--- config.mk ---
export PLATFORM = ihp-sg13g2
export DESIGN_NAME = avr_prog_loader
export DESIGN_NICKNAME = d
export VERILOG_FILES = /design/src/rtl/avr_pkg.sv /design/src/rtl/avr_prog_loader.sv
export SDC_FILE = /design/constraint.sdc
export NUM_CORES = 1
export LEC_CHECK = 0
export ABC_CLOCK_PERIOD_IN_PS = 1310
export BUFFER_PORTS_ARGS = -buffer_cell sg13g2_buf_1
export CELL_PAD_IN_SITES_DETAIL_PLACEMENT = 1
export CELL_PAD_IN_SITES_GLOBAL_PLACEMENT = 2
export CORE_UTILIZATION = 34
export DETAILED_ROUTE_END_ITERATION = 10
export GPL_ROUTABILITY_DRIVEN = 0
export MAX_ROUTING_LAYER = Metal4
export PLACE_DENSITY = 0.77
export SLEW_MARGIN = 15
export SYNTH_ARGS = -nofsm -noshare
export SYNTH_HDL_FRONTEND = slang
export SYNTH_SLANG_ARGS = --single-unit
--- constraint.sdc ---
create_clock -name CLK -period 1.31 [get_ports CLK]
set_input_delay 0.1965 -clock CLK [delete_from_list [all_inputs] [get_ports CLK]]
set_output_delay 0.1965 -clock CLK [all_outputs]
set_load 0.01 [all_outputs]
--- src/rtl/avr_pkg.sv ---
// Shared definitions for the AVR program-memory loader.
package avr_pkg;

    // Loader FSM states: frame header, data word assembly, write strobe and checksum.
    typedef enum logic [2:0] {
        LD_IDLE,
        LD_ADDR_H,
        LD_ADDR_L,
        LD_LEN,
        LD_DATA_H,
        LD_DATA_L,
        LD_WRITE,
        LD_CSUM
    } loader_state_t;

    localparam logic [1:0] LOADER_ERR_NONE    = 2'b00;
    localparam logic [1:0] LOADER_ERR_CSUM    = 2'b01;
    localparam logic [1:0] LOADER_ERR_TIMEOUT = 2'b10;

    localparam logic [7:0] LOADER_SYNC_BYTE   = 8'hA5;

endpackage

--- src/rtl/avr_prog_loader.sv ---
// Program-memory loader: parses SYNC/ADDR/LEN/data/CSUM frames from a byte
// stream, writes 16-bit words into program memory and holds the CPU in reset
// until a frame with a good checksum completes.
// Optional inter-byte timeout: define AVR_LOADER_TIMEOUT_EN.
module avr_prog_loader
    import avr_pkg::*;
#(
    parameter int         PM_AW       = 16,
    parameter logic [7:0] SYNC_BYTE   = LOADER_SYNC_BYTE,
    parameter int         TIMEOUT_CYC = 100000
) (
    input  logic             CLK,
    input  logic             RST,
    input  logic [7:0]       rx_data,
    input  logic             rx_valid,
    output logic             rx_ready,
    output logic [PM_AW-1:0] pm_addr,
    output logic [15:0]      pm_wdata,
    output logic             pm_we,
    output logic             cpu_hold,
    output logic             busy,
    output logic             done,
    output logic             err,
    output logic [1:0]       err_code
);

    if (TIMEOUT_CYC < 2) begin : g_bad_timeout
        $error("avr_prog_loader: TIMEOUT_CYC must be at least 2");
    end

    loader_state_t state, state_n;

    logic             acc;
    logic             to_fire;
    logic [7:0]       addr_h;
    logic [7:0]       sum;
    logic [7:0]       sum_n;
    logic [8:0]       cnt;      // words left in the frame, 1..256
    logic [PM_AW-1:0] waddr;

    assign acc   = rx_valid & rx_ready;
    assign sum_n = sum + rx_data;

    // State register.
    always_ff @(posedge CLK or negedge RST) begin
        if (!RST) state <= LD_IDLE;
        else      state <= state_n;
    end

    // Next-state and handshake/strobe decode.
    always_comb begin
        state_n  = state;
        rx_ready = (state != LD_WRITE);
        pm_we    = (state == LD_WRITE);
        busy     = (state != LD_IDLE);
        if (to_fire) begin
            state_n = LD_IDLE;
        end else begin
            case (state)
                LD_IDLE:   if (acc && rx_data == SYNC_BYTE) state_n = LD_ADDR_H;
                LD_ADDR_H: if (acc) state_n = LD_ADDR_L;
                LD_ADDR_L: if (acc) state_n = LD_LEN;
                LD_LEN:    if (acc) state_n = LD_DATA_H;
                LD_DATA_H: if (acc) state_n = LD_DATA_L;
                LD_DATA_L: if (acc) state_n = LD_WRITE;
                LD_WRITE:  state_n = (cnt == 9'd1) ? LD_CSUM : LD_DATA_H;
                LD_CSUM:   if (acc) state_n = LD_IDLE;
                default:   state_n = LD_IDLE;
            endcase
        end
    end

    // Frame datapath: address, word assembly, running checksum and status.
    always_ff @(posedge CLK or negedge RST) begin
        if (!RST) begin
            addr_h   <= '0;
            sum      <= '0;
            cnt      <= '0;
            waddr    <= '0;
            pm_wdata <= '0;
            cpu_hold <= 1'b0;
            done     <= 1'b0;
            err      <= 1'b0;
            err_code <= LOADER_ERR_NONE;
        end else begin
            done <= 1'b0;
            err  <= 1'b0;
            if (acc) begin
                case (state)
                    LD_IDLE:   if (rx_data == SYNC_BYTE) cpu_hold <= 1'b1;
                    LD_ADDR_H: begin
                        addr_h <= rx_data;
                        sum    <= rx_data;
                    end
                    LD_ADDR_L: begin
                        waddr <= PM_AW'({addr_h, rx_data});
                        sum   <= sum_n;
                    end
                    LD_LEN: begin
                        cnt <= (rx_data == 8'h00) ? 9'd256 : {1'b0, rx_data};
                        sum <= sum_n;
                    end
                    LD_DATA_H: begin
                        pm_wdata[15:8] <= rx_data;
                        sum            <= sum_n;
                    end
                    LD_DATA_L: begin
                        pm_wdata[7:0] <= rx_data;
                        sum           <= sum_n;
                    end
                    LD_CSUM: begin
                        if (sum_n == 8'h00) begin
                            done     <= 1'b1;
                            err_code <= LOADER_ERR_NONE;
                            cpu_hold <= 1'b0;
                        end else begin
                            err      <= 1'b1;
                            err_code <= LOADER_ERR_CSUM;
                        end
                    end
                    default: ;
                endcase
            end
            // Address and word count step once per issued write.
            if (state == LD_WRITE) begin
                waddr <= waddr + PM_AW'(1);
                cnt   <= cnt - 9'd1;
            end
            if (to_fire) begin
                err      <= 1'b1;
                err_code <= LOADER_ERR_TIMEOUT;
            end
        end
    end

    assign pm_addr = waddr;

`ifdef AVR_LOADER_TIMEOUT_EN
    localparam int TO_W = $clog2(TIMEOUT_CYC + 1);

    logic [TO_W-1:0] to_cnt;
    logic            counting;

    // Frozen during the write cycle, parked at zero while idle.
    assign counting = (state != LD_IDLE) && (state != LD_WRITE);
    // An accepted byte in the same cycle always wins over the expiry.
    assign to_fire  = counting && !acc && (to_cnt == TO_W'(TIMEOUT_CYC - 1));

    // Inter-byte idle counter.
    always_ff @(posedge CLK or negedge RST) begin
        if (!RST)                          to_cnt <= '0;
        else if (acc || state == LD_IDLE)  to_cnt <= '0;
        else if (counting)                 to_cnt <= to_cnt + TO_W'(1);
    end
`else
    assign to_fire = 1'b0;
`endif

endmodule

==> Word level (Yosys, flattened, before mapping) <==
Index checks and enable logic that the tools add are counted.
{ "totals": {"register_bits": 65, "input_bits": 11, "out_inout_bits": 40, "word_cells": 81} }
{ "op_classes": {"n_addsub": 3, "eq_ne": 19, "n_mux": 27, "bitwise": 1, "reduce_logical": 20} }
{ "ops": {"columns": ["operator", "n"], "rows": [
  ["$mux W16", 3],
  ["$mux W9", 4],
  ["$pmux W3 S8", 1],
  ["$mux W3", 7],
  ["$ne A2 B2 Y1 const B", 9],
  ["$add A16 B1 Y16 const B", 1],
  ["$logic_not A8 Y1", 2],
  ["$pmux W8 S2", 1],
  ["$reduce_and A2 Y1", 7],
  ["$eq A3 B3 Y1 const B", 4],
  ["$reduce_bool A2 Y1", 5],
  ["$eq A9 B1 Y1 const B", 1],
  ["$mux W1", 9],
  ["$sub A9 B1 Y9 const B", 1],
  ["$add A8 B8 Y8", 1],
  ["$eq A8 B8 Y1 const B", 1],
  ["$reduce_and A7 Y1", 1],
  ["$eq A3 B2 Y1 const B", 2],
  ["$reduce_and A4 Y1", 1],
  ["$reduce_or A4 Y1", 1],
  ["$eq A3 B1 Y1 const B", 1],
  ["$logic_not A3 Y1", 1],
  ["$ne A3 B3 Y1 const B", 1],
  ["$reduce_bool A3 Y1", 1],
  ["4 further kinds", 4]
]} }

==> Logic depth before layout (Yosys ltp) <==
Gate-level depths: netlist of run 1.
{ "depth": {"depth_word": 5, "depth_mapped": 10, "mapped_depth_nobuf": 7} }

==> Worst setup path after synthesis of run 1 <==
Ideal clock, no wire load.
{ "synth_path": {"kind": "register -> register", "startpoint": "register sum[0]", "endpoint": "register sum[7]", "setup_ns": 0.125, "arrival_time_ns": 1.264, "t_required_ns": 1.185, "setup_slack_ns": -0.080, "path_stages_with_launch": 11, "path_buffers": 3, "path_cell_list": "dfrbpq_1 -> buf_8 -> a21o_1 -> a21o_1 -> buf_1 -> a21oi_1 -> a221oi_1 -> buf_4 -> a22oi_1 -> mux2_1 -> nand3_1"} }
{ "synth_between": {"elab_chain_cells": 2} }
{ "synth_lines": {"columns": ["element", "line_no", "rtl"], "rows": [
  ["start, declared", "avr_prog_loader.sv:36", "logic [7:0] sum;"],
  ["start signal, assigned", "avr_prog_loader.sv:93", "sum <= rx_data;"],
  ["start signal, assigned", "avr_prog_loader.sv:97", "sum <= sum_n;"],
  ["start signal, assigned", "avr_prog_loader.sv:101", "sum <= sum_n;"],
  ["$add A8 B8 Y8", "avr_prog_loader.sv:42", "assign sum_n = sum + rx_data;"],
  ["$pmux W8 S2", "avr_prog_loader.sv:89", "case (state)"]
]} }
Every way passes these cells.
A chain may end at the register's enable or synchronous reset.

==> Worst setup path after layout of run 1 <==
{ "layout_path": {"startpoint": "register sum[0]", "endpoint": "register err_code[0]"} }
{ "layout_between": {"elab_chain_cells": 3} }
{ "layout_lines": {"columns": ["element", "line_no", "rtl"], "rows": [
  ["$add A8 B8 Y8", "avr_prog_loader.sv:42", null],
  ["$logic_not A8 Y1", "avr_prog_loader.sv:112", "if (sum_n == 8'h00) begin"],
  ["$mux W1", "avr_prog_loader.sv:112", null],
  ["end signal, assigned", "avr_prog_loader.sv:114", "err_code <= LOADER_ERR_NONE;"],
  ["end signal, assigned", "avr_prog_loader.sv:118", "err_code <= LOADER_ERR_CSUM;"],
  ["end signal, assigned", "avr_prog_loader.sv:131", "err_code <= LOADER_ERR_TIMEOUT;"],
  ["end, declared", "avr_prog_loader.sv:24", "output logic [1:0] err_code"]
]} }
Every way passes these cells.

==> summary.md, run 1 <==
From bottom edge to top edge, the die measures 178 um. For the total Metal4 wirelength after detailed routing, the log shows 326 um. The tools report the total nets after synthesis as 472.

The number of buffers added on ports was 49. IR analysis of the VDD net gives a maximum drop of 0.0145 V. TritonCTS built the clock tree. The number of max-fanout violations in the final report was 1.

The detailed router put a total of 10,100 um of wire on Metal2. Measured against its own limit, the worst slew margin works out to 88.6%. The wire length of the first global-routing pass was 27,700 um; the share of post-route cells with drive strength above 1 was 10.7%.

The initial antenna violation count is 0. The worst path uses 110% of the clock period. The combined global-route utilization of all metal layers came out at 10.6%. Source of the worst register-to-register timing path: sum[0]. The average wire length per cell after detail routing is 28.2 um. The final net count was 624; the clock skew after layout was 0.00692 ns. No sink is reached through more buffers than the 2 on the longest clock path.

The number of warning messages in the yosys log is 1. The worst setup path is of the reg2reg kind. For the via count of the routed design, the log shows 3,830. The flow ran to the end, but the final reports show violations. The run gives 45.1% as the part of the Yosys area used for sequential elements. The startpoint class of the critical path is a register. The filler cells instantiated in the layout total 1,430. For this design the static power due to leakage is 678 nW. The worst-case register-to-register setup slack is -0.13 ns, and the violation count after the first detailed-routing iteration is 190. STA classifies the critical path endpoint as a register. Along the worst path, the maximum fanout reaches 5.

For this run, design rule violations remaining after detail routing come to 0. The tool flagged a number of max-cap violations equal to 0. The region available for standard cell placement spans 0.0199 mm2. The tightest hold path in the finished design has a slack of 0.156 ns. The logs give 1.61 ns for the worst path arrival time and 17 for the largest net degree at the start of global routing. For the number of failing setup endpoints in the final timing report, the log shows 7.

The tree built by TritonCTS fans out to 64 sinks. The worst register-to-register path ends at err_code[0]. After synthesis, the cell types taking the most area are sg13g2_dfrbpq_1, sg13g2_o21ai_1, sg13g2_a21oi_1, sg13g2_mux2_1, sg13g2_nand2_1. The routed design could run at a clock period as short as 1.44 ns.

The most common cell in the synthesized netlist is sg13g2_dfrbpq_1. The cell sitting at the root of the clock tree is a sg13g2_buf_8. The floorplan step defined a die boundary enclosing 0.0317 mm2. The synthesized design devotes to its leading area cell type 45.1% of total area. Summing internal, switching and leakage power gives 10.4 mW.

From synthesis to final layout, the design area changed by 29.0%. The minimum setup slack after placement was -0.206 ns. The final setup slack of the worst path was -0.130 ns.

The critical path starts at sum[0]. Die outline width: 178 um. In this run the number of H-tree levels came out at 4. The synthesized netlist occupies a cell area of 0.00695 mm2. After synthesis, the netlist uses 31 different library cells.

The dominant register cell in the synthesized netlist was sg13g2_dfrbpq_1. The checks that failed: fanout limit, setup timing. The cell area power density came out at 1160 mW/mm2. The later pin in the worst-skew pair is clocked with a latency of 0.29 ns.

The length in cells of the worst reg-to-reg path came out at 9. The detail route stage leaves a number of antenna-violating nets equal to 0. The final standard cell area without fillers came out at 0.00896 mm2. The slew at the pin with the worst max-slew slack is 0.286 ns. Once detailed placement completed, the half-perimeter wirelength came to 13,600 um. For the worst setup path, the data required time is 1.48 ns. Static timing analysis puts the maximum clock frequency at 695 MHz.

Clock-pin slew was measured on the worst setup and hold paths at 0.03 ns. The cell area reported after detailed placement is 0.00785 mm2. The largest area contributor in the netlist is sg13g2_dfrbpq_1. The startpoint of the tightest hold check path was rx_data[4]. Number of hold-slack violations in the final timing report: 0. The overflow left after global routing is 0, and the total number of placement rows is 37.

Uppermost layer routed: Metal4. In this run, synthesis produced a sequential element count of 64. The logs give 0 for the number of slew-limit violations in the final report and 51 for the boundary pin count. The commonest cells after synthesis are sg13g2_dfrbpq_1, sg13g2_o21ai_1, sg13g2_nand2_1, sg13g2_a21oi_1, sg13g2_nor2_1. Tap insertion was completed with 0 tapcells. The final wirelength came out at 17,700 um.

The number of CTS-inserted buffers was 17; the number of diodes was 0. In this run the mean area of a mapped cell was 15.1 um2. The critical path ends at err_code[0]. Detailed routing placed a total of 7270 um of wire on Metal3. Using the TritonRoute via totals, the vias-per-cell ratio works out to 6.12. Synthesis produced a netlist whose cell count is 461. The worst hold path belongs to the class in2reg. The number of global-route vias before repair came out at 4,012. The count of hold buffers inserted by post-cts repair is 0, and the initial cell density of the core is 34.9%.

Setup repair after global routing could not meet its margin everywhere. The first detailed-routing pass ran for 4 iterations.
==> metrics by stage <==
| stage | setup TNS [ns] | util (%) | std cells |
|---|---|---|---|
| after global placement | -0.549 | 39.4 | 577 |
| after floorplan | -0.0478 | - | 461 |
| after global routing | -1.42 | 45.0 | 626 |
| final | -0.647 | 45.0 | 626 |
| after detailed placement | -1.09 | 39.4 | 577 |
| after CTS | -0.354 | 44.2 | 615 |
==> cells in the final DEF (no fill, tap or decap), types with 6 or more instances in the layout <==
master	synthesis	layout
sg13g2_buf_2	7	18
sg13g2_nand2_1	44	43
sg13g2_dfrbpq_1	64	58
sg13g2_buf_8	3	9
sg13g2_mux2_1	20	20
sg13g2_a21oi_1	42	37
sg13g2_nand4_1	6	6
sg13g2_inv_1	27	26
sg13g2_nand3_1	21	21
sg13g2_nor3_1	22	19
sg13g2_buf_16	0	16
sg13g2_nand2b_1	11	11
sg13g2_o21ai_1	55	55
sg13g2_nor2_1	31	30
sg13g2_a21o_1	13	13
sg13g2_buf_1	30	160
sg13g2_a22oi_1	14	14
sg13g2_dfrbpq_2	0	6
sg13g2_a221oi_1	12	12
==> flip-flops by register name (all words and copies together) (netlist names) <==
signal	cells
cnt	9
done	1
addr_h	8
pm_addr	16
state	3
sum	8
cpu_hold	1
pm_wdata	16
err	1
err_code	1
==> power breakdown <==
group	switching, mW	internal (mW)
sequential	0.439	3.89
combinational	1.89	1.49
clock	0.770	1.95
total	3.10	7.34
==> what timing repair did <==
item                       CTS  global route
gates resized for setup     15            15
pin swaps                    6            14
setup endpoints to repair   11            16
setup buffers                6            12
==> metal layers <==
layer / track usage (%) / vias up
Metal1: - / 1994
Metal2: 20.4 / 1784
Metal3: 11.2 / 52
Metal4: 0.0999 / 0
Metal5: - / -
==> kinds of logic after synthesis <==
family                    synth area share (%)
and+or+nand+nor                           21.0
AOI/OAI and AO/OA                         19.7
buffers and inverters                     7.39
DFF                                       45.1
muxes                                     5.22
xor gates and xnor gates                  1.46
other                                    0.104
==> cell type report <==
cell class | count | area, um2 | share of cell area, %
Sequential cell | 64 | 3150 | 35.1
Tie cell | 1 | 7.26 | 0.0810
Inverter | 27 | 149 | 1.66
Timing Repair Buffer | 174 | 1450 | 16.2
Clock buffer | 32 | 858 | 9.57
Multi-Input combinational cell | 328 | 3350 | 37.4
==> critical path, cell delays in order (launching register included) <==
cell	delay, ns
sg13g2_dfrbpq_2	0.19
sg13g2_a21o_1	0.13
sg13g2_a221oi_1	0.08
sg13g2_buf_2	0.11
sg13g2_nand3b_1	0.12
sg13g2_a221oi_1	0.18
sg13g2_buf_2	0.16
sg13g2_o21ai_1	0.09
sg13g2_a21o_1	0.15
sg13g2_mux2_1	0.12
==> how the worst min path moves through the flow <==
stage | cells past startpoint | end | slack [ns]
2_1_floorplan | 2 | addr_h[5] | 0.26
3_3_place_gp | 2 | pm_wdata[8] | 0.27
3_5_place_dp | 2 | addr_h[5] | 0.28
4_1_cts | 2 | pm_wdata[4] | 0.15
5_1_grt | 2 | pm_wdata[4] | 0.17
6_report | 2 | pm_wdata[4] | 0.16
Power figures use the tool's default switching activity.
==> run 2, diff against run 1 <==
Settings changed: CTS_BUF_LIST from default to sg13g2_buf_16.
==> summary.md, run 2 (same netlist as run 1, synthesis figures left out) <==
The total negative slack for setup checks was -0.644 ns (+0.00338 ns). The violation count after the first detailed-routing iteration came out at 192 (+1.1%). The share of post-route cells with drive strength above 1 came out at 11.1% (+0.39 points). STA classifies the critical path endpoint as a register. Total number of placement rows: 37 (unchanged). For the combined global-route utilization of all metal layers, the log shows 10.6% (about the same). The worst-path maximum fanout is 4 (-1), and the average wire length per cell after detail routing is 28.3 um (+0.28%).

The logs give 0.00336 mm2 (+0.27%) for the area used by multi-input combinational logic and 1.53 ns (-0.08 ns) for the worst path arrival time. The cell area power density was 1160 mW/mm2 (-0.20%); the number of CTS-inserted buffers was 17 (unchanged). The overflow left after global routing came out at 0 (unchanged). The source-to-sink clock delay at the later pin of the worst-skew pair came out at 0.21 ns (-0.08 ns).

The tools report the area used by sequential logic in the layout as 0.00314 mm2 (about the same). For the largest vdd supply drop, the log shows 0.0170 V (+17%). The H-tree depth was 4 (unchanged); the length in cells of the worst reg-to-reg path was 9 (unchanged). The routed length on Metal2 is 9840 um (-2.2%).

The via count of the routed design is 3,875 (+1.2%). The die outline width works out to 178 um (unchanged). The floorplan die area was 0.0317 mm2 (unchanged); the total Metal4 wirelength after detailed routing was 475 um (+46%). The tightest min-delay check is of the in2reg type. Buffer type at the clock tree root: sg13g2_buf_16.

For the Metal3 routed wirelength, the log shows 7280 um (about the same). The clock-pin slew of the registers on the worst-case setup and hold paths works out to 0.02 ns (about the same). The run gives 0.238 ns (+0.0815 ns) as the worst hold margin. The layout overhead on the synthesized area was 28.5%; the leakage power figure was 680 nW (+0.30%). The run finished, with violations left. For the maximum frequency from static timing analysis, the log shows 697 MHz (+0.40%). The die boundary height was 178 um (unchanged).

The number of failing setup endpoints in the final timing report is 7 (unchanged), and the number of slew-limit violations in the final report is 0 (unchanged). The clock skew after layout came out at 0.00634 ns (-0.000581 ns). The run gives 4 (unchanged) as the number of detailed-routing iterations run before antenna repair. The filler cell count in the final layout is 1,435 (+0.35%), and the number of buffers added on ports is 49 (unchanged). The share of the core filled with cells is 44.8% (-0.18 points), and the total number of clock tree sinks is 64 (unchanged). The logs give 0 (unchanged) for the number of diodes and 34.9% (unchanged) for the initial cell density of the core. The worst hold path cell count works out to 2 (unchanged). Setup repair after global routing could not meet its margin everywhere. The worst-case register-to-register setup slack was -0.12 ns (about the same).

Signal routing reaches up to Metal4. The number of global-route vias before repair is 4,049 (+0.92%). Leaving out fill and tap cells, the most frequent cell in the layout is sg13g2_buf_1. The post-layout total power was 10.4 mW (-0.60%); the routed via count divided by cell count was 6.23 (+1.8%). The tools report the number of max-fanout violations in the final report as 1 (unchanged). The boundary pin count is 51 (unchanged).

The number of remaining DRC errors was 0 (unchanged). The endpoint identified for the worst register-to-register timing path is err_code[0]. Residual antenna-violating net count after detailed routing: 0 (unchanged).

The critical path is of the reg2reg type. The tools report the number of max-capacitance violations reported as 0 (unchanged). The tools report the number of hold-slack violations in the final timing report as 0 (unchanged). The worst hold path terminates at pm_wdata[4].

The startpoint of the tightest hold check path was rx_data[4]. The number of well taps is 0 (unchanged), and the wire length of the first global-routing pass is 27,800 um (+0.34%). The startpoint identified for the worst register-to-register timing path is sum[0].

The core outline area came out at 0.0199 mm2 (unchanged). The top cell types in the final layout, fill and taps aside, are sg13g2_buf_1, sg13g2_dfrbpq_1, sg13g2_o21ai_1, sg13g2_nand2_1, sg13g2_inv_1. The slew at the pin with the worst max-slew slack was 0.283 ns (-0.00226 ns); the initial antenna violation count was 0 (unchanged). For the sum of net half-perimeters after detailed placement, the log shows 13,600 um (unchanged). TritonCTS built the clock tree.

The final cycle utilization of the critical path came out at 109% (-0.43 points). The final reports fail on fanout limit, setup timing. Worst-case clock buffer depth: 2 (unchanged). STA classifies the critical path startpoint as a register. The normalized max-slew margin is 88.7% (+0.090 points). The required time at the worst-slack endpoint is 1.40 ns (-0.08 ns). The final critical-path required period was 1.43 ns (-0.00568 ns); the final setup slack of the worst path was -0.124 ns (+0.00568 ns). For the final net count, the log shows 620 (-0.64%). The largest net degree at the start of global routing is 17 (unchanged). Final wirelength: 17,600 um (-0.36%).
## run 2: report_power, final
group	internal (mW)	switching, mW	total [mW]
logic	1.48	1.89	3.36
clock network	1.90	0.773	2.68
registers	3.89	0.444	4.34
## run 2: cell type report
cell class | count | share of cell area (%)
multi-input cells | 328 | 37.7
clock buffers | 17 | 8.64
flip-flops and latches | 64 | 35.2
tie cells | 1 | 0.0813
inverters | 27 | 1.67
repair buffers | 170 | 15.8
clock inverters | 15 | 0.915
## run 2: through the flow
| step | setup WS, ns | cells | cell area, um2 |
|---|---|---|---|
| 2_1_floorplan | -0.0298 | 461 | 6960 |
| 3_3_place_gp | -0.120 | 577 | 7850 |
| 3_5_place_dp | -0.206 | 577 | 7850 |
| 4_1_cts | -0.0961 | 618 | 8830 |
| 5_1_grt | -0.213 | 622 | 8930 |
| 6_report | -0.124 | 622 | 8930 |
## run 2: worst max-delay path by stage
stage / start / end / slack [ns] / cells after the start
after floorplan: sum[0] / sum[7] / -0.03 / 9
after global placement: rx_data[0] / sum[7] / -0.12 / 9
after detailed placement: rx_data[0] / sum[5] / -0.21 / 8
after CTS: sum[0] / sum[7] / -0.1 / 8
after global routing: sum[0] / sum[5] / -0.21 / 9
final: sum[0] / err_code[0] / -0.12 / 9
## run 2: repair_timing
action                                  4_1_cts  5_1_grt
setup buffers                                 9        6
pin swaps                                    10       14
endpoints found under the setup margin       11       18
resized for setup                            13       18
hold buffers                                  0        0
## run 2: metal layers
metal   global-route usage (%)  vias to the layer above
Metal5                       -                        -
Metal4                   0.186                        0
Metal3                    11.3                       81
Metal2                    20.3                     1804
Metal1                       -                     1990
## run 2: worst max-delay path, stage by stage, from the launching register on
cell and delay, ns:
sg13g2_dfrbpq_2 0.19, sg13g2_a21o_1 0.12, sg13g2_a221oi_1 0.08, sg13g2_buf_2 0.11, sg13g2_o21ai_1 0.20, sg13g2_buf_1 0.13
sg13g2_nand3_1 0.07, sg13g2_a21o_2 0.17, sg13g2_a21o_1 0.13, sg13g2_mux2_1 0.12
==> run 3, diff against run 2 <==
Settings changed: CORE_MARGIN from default to 20, RECOVER_POWER from default to 100, TNS_END_PERCENT from default to 30.
==> summary.md, run 3 (same netlist as run 1, synthesis figures left out) <==
The worst-path maximum fanout works out to 4 (unchanged). The library cells used most frequently in the layout, excluding fill and tap cells, are sg13g2_buf_1, sg13g2_dfrbpq_1, sg13g2_o21ai_1, sg13g2_nand2_1, sg13g2_a21oi_1. The overflow left after global routing was 0 (unchanged); the source-to-sink clock delay at the later pin of the worst-skew pair was 0.21 ns (about the same). The worst-case register-to-register setup slack came out at -0.08 ns (+0.05 ns). The length in cells of the worst reg-to-reg path is 10 (+1). The die outline width is 183 um (+2.8%). The tools report the endpoint of the worst-slack reg-to-reg timing path as err_code[0]. The startpoint identified for the worst register-to-register timing path is sum[0]. The number of failing setup endpoints in the final timing report came out at 7 (unchanged).

The tools report the share of the core filled with cells as 43.6% (-1.1 points). The tools report the worst-case clock buffer depth as 2 (unchanged). The number of hold-slack violations in the final timing report came out at 0 (unchanged). The number of slew-limit violations in the final report is 0 (unchanged). The initial antenna violation count was 0 (unchanged).

For the worst path arrival time, the log shows 1.48 ns (-0.05 ns). Startpoint class of the critical path: a register. The most critical setup path has its startpoint at sum[0].

The final critical-path required period is 1.39 ns (-0.0479 ns). The worst setup path is captured at a register. For the residual antenna-violating net count after detailed routing, the log shows 0 (unchanged). The critical path ends at err_code[0]. The tools report the final net count as 616 (-0.65%). The H-tree depth is 4 (unchanged). The run gives 1,429 (-0.42%) as the filler cell count in the final layout. The wire length of the first global-routing pass was 27,300 um (-1.8%); the number of remaining DRC errors was 0 (unchanged).

The class of the most critical setup path was reg2reg. The average wire length per cell after detail routing works out to 29.2 um (+3.3%). The combined global-route utilization of all metal layers came out at 9.90% (-0.74 points). The initial cell density of the core came out at 34.9% (unchanged).

The maximum frequency from static timing analysis was 722 MHz (+3.5%). The routed via count divided by cell count was 6.40 (+2.8%). The final cycle utilization of the critical path works out to 106% (-3.7 points). The number of global-route vias before repair came out at 4,020 (-0.72%). The logs give 0 (unchanged) for the number of max-capacitance violations reported and 0.266 ns (+0.0277 ns) for the worst hold margin. Relative to the synthesized area, the layout overhead comes to 25.2%.

The final wirelength is 17,600 um (+0.16%), and the final setup slack of the worst path is -0.0760 ns (+0.0479 ns). The logs give 1 (unchanged) for the number of max-fanout violations in the final report and 37 (unchanged) for the total number of placement rows. The tools report the sum of net half-perimeters after detailed placement as 13,900 um (+1.8%). The share of post-route cells with drive strength above 1 is 8.29% (-2.8 points).

The tools report the number of CTS-inserted buffers as 17 (unchanged). The buffer type at the clock tree root is sg13g2_buf_16. The clock-pin slew of the registers on the worst-case setup and hold paths works out to 0.02 ns (about the same). The min-delay analysis places its worst path in the category in2reg.

The cell area power density was 1170 mW/mm2 (+0.96%); the total Metal4 wirelength after detailed routing was 356 um (-25%). The core outline area was 0.0199 mm2 (unchanged). The clock skew after layout was 0.00386 ns (-0.00247 ns). The count of hold buffers inserted by post-cts repair was 0 (unchanged); the total number of clock tree sinks was 64 (unchanged).

The number of buffers added on ports was 49 (unchanged); the via count of the routed design was 3,861 (-0.36%). For the Metal3 routed wirelength, the log shows 7700 um (+5.8%). The boundary pin count was 51 (unchanged). The violation count after the first detailed-routing iteration is 134 (-30%). The number of detailed-routing iterations run before antenna repair was 4 (unchanged).

The slew at the pin with the worst max-slew slack is 0.258 ns (-0.0252 ns), and the number of diodes is 0 (unchanged). Leakage power figure: 697 nW (+2.4%). Required time at the worst-slack endpoint: 1.40 ns (about the same). TritonCTS built the clock tree. Largest vdd supply drop: 0.0108 V (-37%). The checks that failed: fanout limit, setup timing. The most common cell after layout, fill and taps aside was sg13g2_buf_1. The normalized max-slew margin was 89.7% (+1.0 points); the routed length on Metal2 was 9560 um (-2.8%). The die boundary height is 183 um (+2.8%).

Largest net degree at the start of global routing: 17 (unchanged). The run gives 10.2 mW (-1.6%) as the post-layout total power. The number of well taps came out at 0 (unchanged). The floorplan die area is 0.0335 mm2 (+5.7%). The run finished, with violations left.

Setup repair after global routing could not meet its margin everywhere.
run 3: how the worst min path moves through the flow:
stage	depth (start not counted)	to	startpoint	slack (ns)
final	3	state[1]	rx_valid	0.27
after CTS	3	state[1]	rx_valid	0.25
after global routing	3	state[1]	rx_valid	0.28
after global placement	2	addr_h[5]	addr_h[5]	0.27
after floorplan	2	addr_h[5]	addr_h[5]	0.26
after detailed placement	2	addr_h[3]	addr_h[3]	0.28
run 3: area by class of cell:
| cell class | instances | area (um2) | share of cell area, % |
|---|---|---|---|
| multi-input cells | 328 | 3320 | 38.2 |
| flip-flops and latches | 64 | 3140 | 36.1 |
| repair buffers | 166 | 1310 | 15.1 |
| clock buffers | 17 | 771 | 8.86 |
| inverters | 27 | 152 | 1.75 |
| tie cells | 1 | 7.26 | 0.0834 |
run 3: metrics by stage:
step | cell area [um2] | std cells | setup WS, ns | setup TNS (ns)
after floorplan | 6960 | 461 | -0.0298 | -0.0681
after global routing | 8700 | 603 | -0.137 | -1.04
final | 8700 | 603 | -0.0760 | -0.192
after global placement | 7910 | 578 | -0.105 | -0.440
after CTS | 8740 | 599 | -0.0618 | -0.194
after detailed placement | 7910 | 578 | -0.160 | -0.905
run 3: power by group:
group	switching (mW)	total [mW]	internal, mW
sequential	0.447	4.34	3.89
combinational	1.86	3.29	1.42
clock	0.726	2.59	1.87
run 3: critical path: stages, from the launching register on:
cell,delay [ns]
sg13g2_dfrbpq_2,0.19
sg13g2_a21o_1,0.11
sg13g2_a221oi_1,0.07
sg13g2_buf_2,0.11
sg13g2_o21ai_1,0.09
sg13g2_buf_2,0.12
sg13g2_buf_1,0.08
sg13g2_nand3_1,0.09
sg13g2_a21o_1,0.16
sg13g2_a21o_1,0.13
sg13g2_mux2_1,0.12
run 3: metal layers:
layer	global-route usage [%]	part of all wire, %	up-vias
Metal5	-	0	-
Metal4	0.0809	2.0	0
Metal3	11.2	44	69
Metal2	18.0	54	1825
Metal1	-	-	1967
run 3: repair_timing:
| action | 4_1_cts | 5_1_grt |
|---|---|---|
| pin swaps | 10 | 9 |
| endpoints found under the setup margin | 8 | 16 |
| setup buffers | 4 | 4 |
| resized for setup | 7 | 10 |
